## config.mk

```make
export PLATFORM = asap7
export DESIGN_NAME = logit_pwl
export DESIGN_NICKNAME = d
export VERILOG_FILES = /design/src/rtl/logit_pkg.sv /design/src/rtl/logit_seg_eval.sv /design/src/rtl/logit_pwl.sv
export SDC_FILE = /design/constraint.sdc
export NUM_CORES = 1
export LEC_CHECK = 0
export ABC_AREA = 1
export BUFFER_PORTS_ARGS = -buffer_cell BUFx2_ASAP7_75t_R
export CAP_MARGIN = 20
export CORE_MARGIN = 2
export CORE_UTILIZATION = 49
export CORNER = TC
export CTS_BUF_LIST = BUFx8_ASAP7_75t_R
export CTS_CLUSTER_SIZE = 14
export DETAILED_ROUTE_END_ITERATION = 10
export GPL_TIMING_DRIVEN = 0
export PLACE_DENSITY = 0.79
export SLEW_MARGIN = 30
export SYNTH_ARGS = -nofsm -noshare
export SYNTH_HDL_FRONTEND = slang
export SYNTH_SLANG_ARGS = --single-unit
```

## constraint.sdc

```tcl
# times in ps, capacitances in fF
create_clock -name clk -period 255 [get_ports clk]
set_input_delay 38.25 -clock clk [delete_from_list [all_inputs] [get_ports clk]]
set_output_delay 38.25 -clock clk [all_outputs]
set_load 10 [all_outputs]
```

## src/rtl/logit_pkg.sv

```systemverilog
// logit_pkg: shared constants, widths and stage payload types for logit_pwl.
// LOGIT_ROUND_EN adds two fractional guard bits to the segment magnitude.
package logit_pkg;

  localparam logic [15:0] HALF_Y = 16'h4000;

  localparam int D_W = 15;

`ifdef LOGIT_ROUND_EN
  localparam int GUARD_W = 2;
`else
  localparam int GUARD_W = 0;
`endif

  localparam int M_W = 10 + GUARD_W;

  localparam logic [D_W-1:0] SEG1_D = 15'd8192;
  localparam logic [D_W-1:0] SEG2_D = 15'd13824;

  localparam int OFF1 = 32;
  localparam int OFF2 = 352;

  localparam int TR_FF   = 24;
  localparam int TR_FA   = 28;
  localparam int TR_MUX2 = 12;

  typedef struct packed {
    logic           s;
    logic           sat;
    logic [D_W-1:0] d;
  } s1_t;

  typedef struct packed {
    logic           s;
    logic           sat;
    logic [M_W-1:0] m;
  } s2_t;

endpackage

```

## src/rtl/logit_seg_eval.sv

```systemverilog
// logit_seg_eval: picks the PLAN segment from the folded distance d and
// turns it into the Q2.5 magnitude (with guard bits when LOGIT_ROUND_EN).
module logit_seg_eval
  import logit_pkg::*;
(
  input  logic [D_W-1:0] d,
  output logic [M_W-1:0] m,
  output logic [50:0]    number
);

  localparam logic [M_W-1:0] OFF1_M = M_W'(OFF1 << GUARD_W);
  localparam logic [M_W-1:0] OFF2_M = M_W'(OFF2 << GUARD_W);

  assign number = 51'((2 * D_W + 2 * M_W) * TR_FA + 2 * M_W * TR_MUX2);

  // Each segment is an inverse slope (shift) followed by an offset removal.
  always_comb begin
    m = '0;
    if (d < SEG1_D) begin
      m = M_W'(d >> (8 - GUARD_W));
    end else if (d < SEG2_D) begin
      m = M_W'(d >> (7 - GUARD_W)) - OFF1_M;
    end else begin
      m = M_W'(d >> (5 - GUARD_W)) - OFF2_M;
    end
  end

endmodule

```

## src/rtl/logit_pwl.sv

```systemverilog
// logit_pwl: 3-stage pipelined inverse of the 3-segment PLAN sigmoid.
// Q1.15 unsigned probability in, signed Q2.5 logit out, valid/ready both sides.
// Build option LOGIT_ROUND_EN: round the magnitude half-up instead of truncating.
// Note: rst_n is a synchronous, active-high reset despite its name.
module logit_pwl
  import logit_pkg::*;
#(
  parameter int X_MAX = 127,
  parameter int X_MIN = -128
) (
  input  logic        clk,
  input  logic        rst_n,
  input  logic        i_in_valid,
  output logic        o_in_ready,
  input  logic [15:0] i_y,
  output logic        o_out_valid,
  input  logic        i_out_ready,
  output logic [7:0]  o_x,
  output logic [50:0] number
);

  localparam logic [10:0] POS_LIM = 11'(X_MAX);
  localparam logic [10:0] NEG_LIM = 11'(-X_MIN);
  localparam logic [7:0]  X_MAX_B = 8'(X_MAX);
  localparam int          FF_BITS = 3 + $bits(s1_t) + $bits(s2_t) + 8;

  logic        en;
  logic        v1, v2, v3;
  s1_t         s1_d, s1_q;
  s2_t         s2_d, s2_q;
  logic [M_W-1:0] m_d;
  logic [50:0] seg_number;
  logic [10:0] mag;
  logic [7:0]  mag_lim;
  logic [7:0]  x_d;

  assign en          = !v3 || i_out_ready;
  assign o_in_ready  = en;
  assign o_out_valid = v3;
  assign number      = seg_number + 51'(FF_BITS * TR_FF + (D_W + 16) * TR_FA);

  // S1: fold around y = 0.5; sign of x and distance from the midpoint.
  always_comb begin
    s1_d     = '0;
    s1_d.s   = (i_y >= HALF_Y);
    s1_d.sat = i_y[15];
    s1_d.d   = s1_d.s ? D_W'(i_y - HALF_Y) : D_W'(HALF_Y - i_y);
  end

  logit_seg_eval u_seg (
    .d      (s1_q.d),
    .m      (m_d),
    .number (seg_number)
  );

  // S2 payload: carry sign and saturation alongside the segment magnitude.
  always_comb begin
    s2_d     = '0;
    s2_d.s   = s1_q.s;
    s2_d.sat = s1_q.sat;
    s2_d.m   = m_d;
  end

  // S3: drop guard bits, clamp the magnitude, then apply the sign.
  always_comb begin
`ifdef LOGIT_ROUND_EN
    mag = 11'(({1'b0, s2_q.m} + 13'd2) >> GUARD_W);
`else
    mag = 11'(s2_q.m);
`endif
    mag_lim = (mag > NEG_LIM) ? 8'(NEG_LIM) : mag[7:0];
    if (s2_q.sat) begin
      x_d = X_MAX_B;
    end else if (s2_q.s) begin
      x_d = (mag > POS_LIM) ? X_MAX_B : mag[7:0];
    end else begin
      x_d = 8'h00 - mag_lim;
    end
  end

  // Pipeline registers: all stages move together on en, hold otherwise.
  always_ff @(posedge clk) begin
    if (rst_n) begin
      v1   <= 1'b0;
      v2   <= 1'b0;
      v3   <= 1'b0;
      s1_q <= '0;
      s2_q <= '0;
      o_x  <= 8'h00;
    end else if (en) begin
      v1 <= i_in_valid;
      v2 <= v1;
      v3 <= v2;
      if (i_in_valid) s1_q <= s1_d;
      if (v1)         s2_q <= s2_d;
      if (v2)         o_x  <= x_d;
    end
  end

endmodule

```

==> metrics.sh, run 1 <==
OUTCOME='finished, final reports clean'
CRIT_REQUIRED_PS=290
DRC=0
GRT_MAX_DEGREE=11
SETUP-VIOLATIONS-FINAL=0
FLOORPLAN.ROWS=31
VIASPERCELL=5.174
REGTOREGENDPOINT='mag[2]'
WORST_PATH_MAX_FANOUT=7
SYNTH_COMPOUND_GATE_AREA_SHARE_PCT=28.87
CTS_BUFFERS=5
WORSTHOLDPATHCELLS=3
YS_SEQ_ELEMENTS=35
P_LEAK_nW=37.50
GRTUSAGETOTAL_PCT=5.112
ROUTABILITYCONGESTION=0.5376
POST-SYNTH-TOP-AREA-FRACTION_PCT=28.34
WORST_PATH_DOMINANT_CELL_FAMILY='simple AND/OR/NAND/NOR gates'
IRDROPWORSTVDD_V=0.002836
TIMING.CRITICAL_PATH.SLOWEST_STAGE_CELL='DFFHQNx1_ASAP7_75t_R'
IOS=81
ROUTE.FINAL.WIRE_LENGTH_UM=664
SYN_AREA_UM2=36.01
CRIT_PATH_END_KIND='flip-flop'
ARRIVAL_PS=280
HEIGHT_OF_THE_CHIP_UM=12.57
TRITONCTS_SINK_COUNT=35
POST-ROUTE-CELL-AREA_UM2=43.19
CRITICAL_PATH_START_END_CLASSIFICATION='reg -> reg'
HP-START='i_y[13]'
DRT_PASS1_ITERATIONS=4
TIMING.FINAL.CRIT_PERIOD_PS=245.3
DP.FINAL_HPWL_UM=572.5
CTS_TREE='built'
LAYOUT.AREA.SEQ_UM2=10.22
DIE_AREA_UM2=158.1
INITIAL_UTILIZATION_PCT=50.75
DRV.MAX_CAP_VIOLATION_COUNT=0
FINALMAXSLEWVIOLATIONS=0
SYNTH_COMB_AREA_LEADER='compound AO/OA/AOI/OAI gates'
DRT-INITIAL-DRC-COUNT=58
CP.BUFFERS_INVERTERS=2
TIMING.MAX_SLEW.REL_SLACK_PCT=73.87
REG2REG_SETUP_SLACK_PS=10
ASYNCSETRESETFLOPFRACSYNTH_PCT=0
FILL_CELLS=429
PERIOD_SHARE_PCT=96.21
PATH_DEPTH=8
SYNTH-SIMPLE-AREA-SHARE_PCT=21.54
LAYOUT-DRIVE-GT1-SHARE_PCT=36.19
CP_SLOWEST_STAGE_DELAY_PS=73
AREA.GROWTH.SYNTH_TO_FINAL_PCT=19.92
MAXIMUM_BUFFER_DEPTH_OF_THE_CLOCK_TREE=2
DIODES=0
CTS_HTREE_LEVELS=2
WHS_ENDPOINT='s1_q[13]'
CLK_ROOT_BUFFER_CELL='BUFx8_ASAP7_75t_R'
FINCLKSKEW_PS=1.893
TOTAL_POWER_DENSITY_PER_CELL_AREA_nW_PER_UM2=11390
FF2FF_PATH_DEPTH=8
TIGHTESTPINTRANSITION_PS=83.62
LAYOUT.NETS=428
SYNTH.AVG_CELL_AREA_UM2=0.1115
ANTENNA_VIOLATING_NETS_POST_ROUTE=0
SYNTH-XOR-AREA-SHARE_PCT=3.563
RSZ0062_AT_GRT='false'
CRIT_PATH_CELL_TRACE='AND2x4, INVx2, NAND2x1, OAI21x1, BUFx6f, AND2x2, OR3x1, AOI21x1'
YOSYS_WARNINGS=1
REG2REG_FROM='s1_q[11]'
SYN_INST=323
WORST_SLACK_SETUP_FINAL_PS=9.665
WORST_SKEW_PAIR.LATE_LATENCY_PS=47
TOTAL_OF_BUFFERS_PLACED_ON_INPUT_AND_OUTPUT_PORTS=28
SYNTH_COMMON_CELLS='BUFx2_ASAP7_75t_R (55), AO21x1_ASAP7_75t_R (36), DFFHQNx1_ASAP7_75t_R (35), INVx1_ASAP7_75t_R (35), AOI21x1_ASAP7_75t_R (33)'
FIRST_GLOBAL_VIAS=2329
POSTPLACECELLAREA_UM2=42.01
SYNTH-ADDER-AREA-SHARE_PCT=0
TOTAL_CORE_AREA_UM2=70.96
FINAL_HOLD_VIOL_COUNT=0
SEQ_AREA_FRAC_SYNTH_PCT=28.34
DP_WORST_SETUP_SLACK_PS=-13.03
DETAIL_ROUTE.WL_PER_CELL_UM=1.410
NUM_VIAS=2437
GLOBALROUTE.TOTALOVERFLOW=0
DIE_W_UM=12.57
SYNTH_CELL_TYPE_COUNT=31
CTS_HOLD_REPAIR.BUFFERS=0
MULTIINPUTGATEAREA_UM2=19.44
GRT_FIRST_PASS_WIRELENGTH_UM=1085
YS.FLOP_TYPE='DFFHQNx1_ASAP7_75t_R'
SYNTHDOMINANTAREACELLTYPE='DFFHQNx1_ASAP7_75t_R'
HOLD_CLASS='in -> reg'
DP_CELLS=462
CLK_PIN_SLEW_WORST_PATHS_PS=14
FMAX_MHz=4076
POST-SYNTH-TOP-COUNT-CELL='BUFx2_ASAP7_75t_R'
SETUP.WORST_PATH.START_CLASS='flip-flop'
SYNTH.AREA.TOP_CELLS='DFFHQNx1_ASAP7_75t_R (28%), BUFx2_ASAP7_75t_R (11%), AOI21x1_ASAP7_75t_R (11%)'
LAYOUTNONFILLERINSTCOUNT=471
## repair_timing
action,CTS,global route
hold endpoints to repair,0,0
setup buffers,1,0
resized for setup,1,0
setup endpoints to repair,4,0
## layout make-up
type                    count  share of cell area, %
multi-input cells         187                  45.00
flip-flops and latches     35                  23.67
clock inverters             3                 0.3376
plain buffers              58                  10.13
well taps                  62                  4.186
tie cells                  51                  5.165
repair buffers             29                  5.064
clock buffers               5                  2.026
inverters                  41                  4.423
## cell usage in the layout (no fill, tap or decap), types with 2 or more instances in the layout
cell and count:
XOR2x2_ASAP7_75t_R 8, AOI221x1_ASAP7_75t_R 2, BUFx6f_ASAP7_75t_R 2, AOI21x1_ASAP7_75t_R 33
TIELOx1_ASAP7_75t_R 45, NAND3x1_ASAP7_75t_R 4, OR2x2_ASAP7_75t_R 2, OAI21x1_ASAP7_75t_R 8
OR3x1_ASAP7_75t_R 10, TIEHIx1_ASAP7_75t_R 6, NOR2x1_ASAP7_75t_R 23, INVx2_ASAP7_75t_R 6
BUFx8_ASAP7_75t_R 5, OA21x2_ASAP7_75t_R 18, INVx1_ASAP7_75t_R 37, NAND2x1_ASAP7_75t_R 20
DFFHQNx1_ASAP7_75t_R 34, AO21x1_ASAP7_75t_R 36, AND2x2_ASAP7_75t_R 14, BUFx2_ASAP7_75t_R 83
## stage by stage
step	hold slack (ps)	total power, mW	TNS [ps]	util, %
2_1_floorplan	46.85	0.3525	0	-
3_3_place_gp	55.14	0.3693	-45.65	59.19
3_5_place_dp	55.71	0.3708	-50.90	59.19
4_1_cts	17.25	0.4933	0	60.86
5_1_grt	18.21	0.5069	0	60.86
6_report	17.86	0.4921	0	60.86
## worst reg2reg max path, stage by stage (launching register included)
cell	delay, ps
DFFHQNx1_ASAP7_75t_R	73
AND2x4_ASAP7_75t_R	30
INVx2_ASAP7_75t_R	7
NAND2x1_ASAP7_75t_R	11
OAI21x1_ASAP7_75t_R	20
BUFx6f_ASAP7_75t_R	28
AND2x2_ASAP7_75t_R	21
OR3x1_ASAP7_75t_R	31
AOI21x1_ASAP7_75t_R	12
## kinds of logic after synthesis
group,Yosys count
AOI/OAI and AO/OA,99
xor gates and xnor gates,8
buffers and inverters,99
DFF,35
other,2
and+or+nand+nor,80
## where the power goes
part	internal, mW	leakage (nW)	switching [mW]	total [mW]
registers	0.178	7.91	0.0101	0.188
clock network	0.0690	1.30	0.0555	0.125
logic	0.0607	28.3	0.119	0.180
total	0.308	37.5	0.184	0.492
## per-layer routing
metal / wire length (um) / global-route usage, % / vias up
M7: 0 / 0 / -
M6: 0 / 0 / 0
M5: 35 / 1.784 / 0
M4: 57 / 2.648 / 51
M3: 332 / 10.63 / 115
M2: 239 / 9.727 / 1163
M1: - / - / 1108
## flip-flops by register name, indices dropped and copies added (netlist names)
signal,cells
v1,1
o_out_valid,1
s2_q,2
o_x,8
mag,10
s1_q,12
v2,1
## worst max path at each step
stage,from,to
2_1_floorplan,s1_q[10],mag[3]
3_3_place_gp,s1_q[10],mag[3]
3_5_place_dp,s1_q[10],mag[2]
4_1_cts,s1_q[11],mag[2]
5_1_grt,s1_q[11],mag[2]
6_report,s1_q[11],mag[2]
No activity file was read; power rests on OpenSTA's default activity.
==> inputs of run 2 (changes only) <==
--- a/config.mk
+++ b/config.mk
@@ -8,14 +8,16 @@
 export ABC_AREA = 1
 export BUFFER_PORTS_ARGS = -buffer_cell BUFx2_ASAP7_75t_R
 export CAP_MARGIN = 20
+export CELL_PAD_IN_SITES_DETAIL_PLACEMENT = 0
+export CELL_PAD_IN_SITES_GLOBAL_PLACEMENT = 1
 export CORE_MARGIN = 2
-export CORE_UTILIZATION = 49
+export CORE_UTILIZATION = 37
 export CORNER = TC
 export CTS_BUF_LIST = BUFx8_ASAP7_75t_R
 export CTS_CLUSTER_SIZE = 14
 export DETAILED_ROUTE_END_ITERATION = 10
 export GPL_TIMING_DRIVEN = 0
-export PLACE_DENSITY = 0.79
+export PLACE_DENSITY = 0.8
 export SLEW_MARGIN = 30
 export SYNTH_ARGS = -nofsm -noshare
 export SYNTH_HDL_FRONTEND = slang
==> metrics.sh, run 2 (synthesized netlist as in run 1, its figures left out) <==
OUTCOME='finished, final reports clean'
FF2FF_PATH_DEPTH=8  # unchanged
AREA.GROWTH.SYNTH_TO_FINAL_PCT=21.13
P_LEAK_nW=37.79  # +0.76%
FINALMAXSLEWVIOLATIONS=0  # unchanged
HOLD_CLASS='in -> reg'
TOTAL_POWER_DENSITY_PER_CELL_AREA_nW_PER_UM2=11540  # +1.3%
CRIT_REQUIRED_PS=291  # about the same
MAXIMUM_BUFFER_DEPTH_OF_THE_CLOCK_TREE=2  # unchanged
FINAL_HOLD_VIOL_COUNT=0  # unchanged
WORST_SLACK_SETUP_FINAL_PS=12.17  # +2.503 ps
M2WIRELENGTH_UM=268  # +12%
TIMING.FINAL.CRIT_PERIOD_PS=242.8  # -2.503 ps
NUM_VIAS=2469  # +1.3%
TIMING.CRITICAL_PATH.SLOWEST_STAGE_CELL='DFFHQNx1_ASAP7_75t_R'
LARGEST_REGISTER='s1_q'
TRITONCTS_SINK_COUNT=35  # unchanged
WORST_PATH_DOMINANT_CELL_FAMILY='simple AND/OR/NAND/NOR gates'
DRV.MAX_CAP_VIOLATION_COUNT=0  # unchanged
SETUP_TNS_PS=0  # unchanged
WORST_SKEW_PAIR.LATE_LATENCY_PS=48  # about the same
FIRST_GLOBAL_VIAS=2456  # +5.5%
VIASPERCELL=5.144  # -0.59%
CLK_PIN_SLEW_WORST_PATHS_PS=16  # about the same
IOS=81  # unchanged
TOTAL_OF_BUFFERS_PLACED_ON_INPUT_AND_OUTPUT_PORTS=28  # unchanged
GRT_MAX_DEGREE=11  # unchanged
CTS_TREE='built'
DIE_AREA_UM2=192.2  # +22%
CRITICAL_PATH_START_END_CLASSIFICATION='reg -> reg'
FLOORPLAN.ROWS=35  # +13%
LAYOUT-DRIVE-GT1-SHARE_PCT=36.83  # +0.64 points
CRIT_PATH_END_KIND='flip-flop'
DIODES=0  # unchanged
GRT_FIRST_PASS_WIRELENGTH_UM=1154  # +6.4%
REG2REG_FROM='s1_q[11]'
PATH_DEPTH=8  # unchanged
GLOBALROUTE.TOTALOVERFLOW=0  # unchanged
INITIAL_UTILIZATION_PCT=38.99  # -12 points
DP_WORST_SETUP_SLACK_PS=-15.23  # -2.203 ps
SETUP-VIOLATIONS-FINAL=0  # unchanged
FINAL_COMMON_CELL='BUFx2_ASAP7_75t_R'
WORST_PATH_MAX_FANOUT=9  # +2
RSZ0062_AT_GRT='false'
REGTOREGENDPOINT='mag[1]'
CLK_ROOT_BUFFER_CELL='BUFx8_ASAP7_75t_R'
CP_SLOWEST_STAGE_DELAY_PS=62  # -11 ps
REG2REG_SETUP_SLACK_PS=12  # +3 ps
DETAIL_ROUTE.WL_PER_CELL_UM=1.415  # +0.34%
DIE_W_UM=13.87  # +10%
CTS_HTREE_LEVELS=2  # unchanged
M3WIRELENGTH_UM=317  # -4.5%
FINCLKSKEW_PS=2.828  # +0.9352 ps
LARGEST_REGISTER_FF_COUNT=12  # unchanged
ANTENNA_VIOLATING_NETS_POST_ROUTE=0  # unchanged
DRT-INITIAL-DRC-COUNT=23  # -60%
DR_WL_M4_UM=58  # +1.8%
TOTAL_CORE_AREA_UM2=92.36  # +30%
TIMING.MAX_SLEW.REL_SLACK_PCT=73.23  # -0.63 points
IRDROPWORSTVDD_V=0.004005  # +41%
CRIT_PATH_CELL_TRACE='AND2x4, INVx2, NAND2x1, OAI21x1, INVx4, AND2x2, OR3x1, AOI21x1'
TIGHTESTPINTRANSITION_PS=85.65  # +2.025 ps
DP.FINAL_HPWL_UM=593.9  # +3.7%
DRC=0  # unchanged
CTS_HOLD_REPAIR.BUFFERS=0  # unchanged
GRTUSAGETOTAL_PCT=4.498  # -0.61 points
LAYOUT.NETS=430  # +0.47%
CP.BUFFERS_INVERTERS=2  # unchanged
HEIGHT_OF_THE_CHIP_UM=13.87  # +10%
WORST_SETUP_PATH_STARTPOINT='s1_q[11]'
CRIT_END='mag[1]'
FMAX_MHz=4118  # +1.0%
COMMONEST_NON_FILL_NON_TAP_CELLS_IN_THE_LAYOUT='BUFx2_ASAP7_75t_R (83), TIELOx1_ASAP7_75t_R (45), AO21x1_ASAP7_75t_R (36), INVx1_ASAP7_75t_R (35), DFFHQNx1_ASAP7_75t_R (34)'
CTS_BUFFERS=5  # unchanged
PERIOD_SHARE_PCT=95.23  # -0.98 points
ROUTABILITYCONGESTION=0.5408  # +0.60%
SETUP.WORST_PATH.START_CLASS='flip-flop'
DRT_PASS1_ITERATIONS=4  # unchanged
ARRIVAL_PS=279  # about the same
ROUTE.FINAL.WIRE_LENGTH_UM=679  # +2.3%
==> run 2: changes by cell type in the layout (fill, tap and decap cells not counted), sizes merged <==
cell and delta:
INV -2, BUF +3
==> run 2: worst min-delay path by stage <==
stage	start	endpoint	slack [ps]	depth (start not counted)
floorplan	i_y[12]	s1_q[12]	47	2
global placement	s1_q[16]	s2_q[11]	56	1
detailed placement	s1_q[16]	s2_q[11]	56	1
CTS	i_y[13]	s1_q[13]	17	3
global route	i_y[13]	s1_q[13]	17	3
finish	i_y[13]	s1_q[13]	16	3
==> run 2: final cells by class <==
class	instances	area, um2
Fill cell	551	48.74
Multi-Input combinational cell	187	19.44
Sequential cell	35	10.22
Buffer	58	4.374
Timing Repair Buffer	31	2.304
Tie cell	51	2.231
Tap cell	70	2.041
Inverter	41	1.910
Clock buffer	6	1.050
Clock inverter	1	0.05832
==> run 2: tightest hold or removal path, stage by stage <==
cell                 delay [ps]
BUFx2_ASAP7_75t_R            18
AOI21x1_ASAP7_75t_R          12
AOI21x1_ASAP7_75t_R           9
==> run 2: through the flow <==
step	util [%]	cells	cell area, um2	hold slack [ps]	power, mW
2_1_floorplan	-	372	38.16	46.85	0.3525
3_3_place_gp	45.73	470	42.24	55.85	0.3702
3_5_place_dp	45.73	470	42.24	55.72	0.3711
4_1_cts	47.14	479	43.54	16.62	0.5062
5_1_grt	47.23	480	43.62	17.18	0.5204
6_report	47.23	480	43.62	16.29	0.5036
==> run 2: layer usage <==
metal,global-route usage [%],part of all wire (%)
M7,0,0
M6,0,0
M5,1.413,5.0
M4,2.234,8.5
M3,8.812,47
M2,9.507,39
==> run 2: power by group <==
part	leakage [nW]	switching [mW]	total (mW)	internal, mW
clock	1.48	0.0551	0.136	0.0807
sequential	7.91	0.00922	0.187	0.178
combinational	28.4	0.119	0.181	0.0614
==> run 2: what timing repair did <==
| action | CTS | global route |
|---|---|---|
| setup endpoints to repair | 4 | 4 |
| setup buffers | 2 | 1 |
| gates resized for setup | 1 | 0 |
| cloned | 0 | 0 |
| pin swaps | 1 | 1 |
==> inputs of run 3 (changes only) <==
--- a/config.mk
+++ b/config.mk
@@ -11,14 +11,16 @@
 export CELL_PAD_IN_SITES_DETAIL_PLACEMENT = 0
 export CELL_PAD_IN_SITES_GLOBAL_PLACEMENT = 1
 export CORE_MARGIN = 2
-export CORE_UTILIZATION = 37
+export CORE_UTILIZATION = 41
 export CORNER = TC
 export CTS_BUF_LIST = BUFx8_ASAP7_75t_R
 export CTS_CLUSTER_SIZE = 14
 export DETAILED_ROUTE_END_ITERATION = 10
 export GPL_TIMING_DRIVEN = 0
-export PLACE_DENSITY = 0.8
+export PLACE_DENSITY = 0.81
 export SLEW_MARGIN = 30
 export SYNTH_ARGS = -nofsm -noshare
 export SYNTH_HDL_FRONTEND = slang
+export SYNTH_HIERARCHICAL = 1
+export SYNTH_MINIMUM_KEEP_SIZE = 0
 export SYNTH_SLANG_ARGS = --single-unit
==> metrics.sh, run 3 <==
OUTCOME='finished, final reports clean'
REGTOREGENDPOINT='o_x[6]'
SETUP.WORST_PATH.START_CLASS='flip-flop'
CRITICAL_PATH_START_END_CLASSIFICATION='reg -> reg'
WORSTHOLDPATHCELLS=3  # unchanged
HEIGHT_OF_THE_CHIP_UM=16.36  # +18%
FINCLKSKEW_PS=1.891  # -0.9373 ps
REG2REG_SETUP_SLACK_PS=14  # +2 ps
COMMONEST_NON_FILL_NON_TAP_CELLS_IN_THE_LAYOUT='BUFx2_ASAP7_75t_R (93), INVx1_ASAP7_75t_R (84), NAND2x1_ASAP7_75t_R (81), NOR2x1_ASAP7_75t_R (47), TIELOx1_ASAP7_75t_R (46)'
CP.BUFFERS_INVERTERS=1  # -1
CTS_BUFFERS=5  # unchanged
WORST_SLACK_SETUP_FINAL_PS=14.26  # +2.091 ps
FF2FF_PATH_DEPTH=8  # unchanged
DETAIL_ROUTE.WL_PER_CELL_UM=1.696  # +20%
POST-ROUTE-CELL-AREA_UM2=70.63  # +62%
GLOBALROUTE.TOTALOVERFLOW=0  # unchanged
FILL_CELLS=853  # +55%
DR_WL_M4_UM=131  # +130%
TOTAL_CORE_AREA_UM2=148.9  # +61%
AREA.GROWTH.SYNTH_TO_FINAL_PCT=12.70
FINAL_COMMON_CELL='BUFx2_ASAP7_75t_R'
RSZ0062_AT_GRT='false'
ROUTE.FINAL.WIRE_LENGTH_UM=1311  # +93%
CRITICAL-PATH-TOP-CELL-BY-COUNT='NOR2x1_ASAP7_75t_R'
LAYOUT.NETS=702  # +63%
M3WIRELENGTH_UM=563  # +78%
YOSYS_WARNINGS=33  # +32
CLK_PIN_SLEW_WORST_PATHS_PS=15  # about the same
FINAL_HOLD_VIOL_COUNT=0  # unchanged
SYN_AREA_UM2=62.67  # +74%
DIE_AREA_UM2=267.7  # +39%
NUM_VIAS=4599  # +86%
DIODES=0  # unchanged
M2WIRELENGTH_UM=577  # +120%
MAXIMUM_BUFFER_DEPTH_OF_THE_CLOCK_TREE=2  # unchanged
TOTAL_OF_BUFFERS_PLACED_ON_INPUT_AND_OUTPUT_PORTS=28  # unchanged
PERIOD_SHARE_PCT=94.41  # -0.82 points
DP_CELLS=765  # +63%
IRDROPWORSTVDD_V=0.003223  # -20%
FIRST_GLOBAL_VIAS=4380  # +78%
CRIT_REQUIRED_PS=292  # about the same
DRT_PASS1_ITERATIONS=4  # unchanged
ANTENNA_VIOLATING_NETS_POST_ROUTE=0  # unchanged
CRIT_PATH_CELL_TRACE='AND3x1, BUFx3, OAI21x1, NAND2x1, NOR2x1, NOR2x1, XOR2x2, AOI21x1'
FLOORPLAN.ROWS=45  # +29%
DP.FINAL_HPWL_UM=1144  # +93%
GRTUSAGETOTAL_PCT=5.996  # +1.5 points
WORST_SKEW_PAIR.LATE_LATENCY_PS=47  # about the same
DRV.MAX_CAP_VIOLATION_COUNT=0  # unchanged
LAYOUTNONFILLERINSTCOUNT=773  # +61%
CTS_TREE='built'
CRIT_END='o_x[6]'
TIGHTESTPINTRANSITION_PS=87.60  # +1.953 ps
IOS=81  # unchanged
DIE_W_UM=16.36  # +18%
LARGEST_REGISTER_FF_COUNT=12  # unchanged
REG2REG_FROM='mag[7]'
ARRIVAL_PS=277  # about the same
PATH_DEPTH=8  # unchanged
DRC=0  # unchanged
P_LEAK_nW=63.27  # +67%
GRT_FIRST_PASS_WIRELENGTH_UM=2133  # +85%
WORST_SETUP_PATH_STARTPOINT='mag[7]'
CLK_ROOT_BUFFER_CELL='BUFx8_ASAP7_75t_R'
DP_WORST_SETUP_SLACK_PS=-2.222  # +13.01 ps
TIMING.CRITICAL_PATH.SLOWEST_STAGE_CELL='DFFHQNx1_ASAP7_75t_R'
GRT_MAX_DEGREE=12  # +1
LARGEST_REGISTER='s1_q'
TRITONCTS_SINK_COUNT=35  # unchanged
SETUP-VIOLATIONS-FINAL=0  # unchanged
LAYOUT-DRIVE-GT1-SHARE_PCT=33.38  # -3.4 points
TOTAL_POWER_DENSITY_PER_CELL_AREA_nW_PER_UM2=8280  # -28%
TIMING.MAX_SLEW.REL_SLACK_PCT=72.62  # -0.61 points
SYN_INST=598  # +85%
ROUTABILITYCONGESTION=0.5850  # +8.2%
DRT-INITIAL-DRC-COUNT=91  # +300%
CRIT_PATH_END_KIND='flip-flop'
CTS_HTREE_LEVELS=2  # unchanged
INITIAL_UTILIZATION_PCT=42.08  # +3.1 points
FINALMAXSLEWVIOLATIONS=0  # unchanged
FIN_HOLD_WS_PS=16.55  # +0.2512 ps
WORST_PATH_MAX_FANOUT=10  # +1
FMAX_MHz=4154  # +0.87%
VIASPERCELL=5.950  # +16%
POSTPLACECELLAREA_UM2=69.49  # +65%
WORST_PATH_DOMINANT_CELL_FAMILY='simple AND/OR/NAND/NOR gates'
TIMING.FINAL.CRIT_PERIOD_PS=240.7  # -2.091 ps
SYNTH.AVG_CELL_AREA_UM2=0.1048  # -6.0%
CTS.REPAIR_TIMING.SETUP_BUFFER_COUNT=0  # -2
CP_SLOWEST_STAGE_DELAY_PS=58  # -4 ps
HOLD_CLASS='in -> reg'
-- run 3: worst min path at each step --
stage / startpoint / end / slack (ps)
final: i_y[12] / s1_q[12] / 17
after global routing: i_y[12] / s1_q[12] / 16
after CTS: i_y[12] / s1_q[12] / 16
after detailed placement: s2_q[10] / s2_q[10] / 57
after global placement: s2_q[10] / s2_q[10] / 56
after floorplan: i_y[15] / s1_q[14] / 47
-- run 3: layout make-up --
type                    count  area, um2  share of cell area, %
repair buffers             28      2.041                  2.890
plain buffers              68      5.088                  7.205
clock inverters             3     0.1895                 0.2684
flip-flops and latches     35      10.21                  14.45
multi-input cells         409      43.68                  61.85
inverters                  84      3.689                  5.223
tie cells                  51      2.231                  3.159
well taps                  90      2.624                  3.716
clock buffers               5     0.8748                  1.239
-- run 3: worst register-to-register path, delay by kind of cell (launching register included) --
family / cells / stage delay [ps]
compound gates: 2 / 28
xor+xnor: 1 / 29
simple gates: 4 / 84
flops: 1 / 58
buf+inv: 1 / 33
-- run 3: repair_timing --
action | 4_1_cts | 5_1_grt
hold buffers | 0 | 0
gates resized for setup | 0 | 2
endpoints found under the setup margin | 0 | 6
-- run 3: report_power, final --
part | total, mW | switching (mW) | internal [mW]
clock | 0.130 | 0.0593 | 0.0705
sequential | 0.184 | 0.00624 | 0.178
combinational | 0.271 | 0.175 | 0.0958
-- run 3: routing by layer --
layer	GRT usage, %	share of wire [%]
M6	0	0
M3	11.05	43
M7	0	0
M5	1.035	2.9
M2	14.68	44
M4	2.387	10
-- run 3: stage by stage --
stage / utilization (%) / power, mW / setup TNS [ps]
after floorplan: - / 0.4324 / 0
after global placement: 46.66 / 0.4499 / 0
after detailed placement: 46.66 / 0.4520 / -2.222
after CTS: 47.37 / 0.5783 / 0
after global routing: 47.42 / 0.6053 / 0
final: 47.42 / 0.5848 / 0
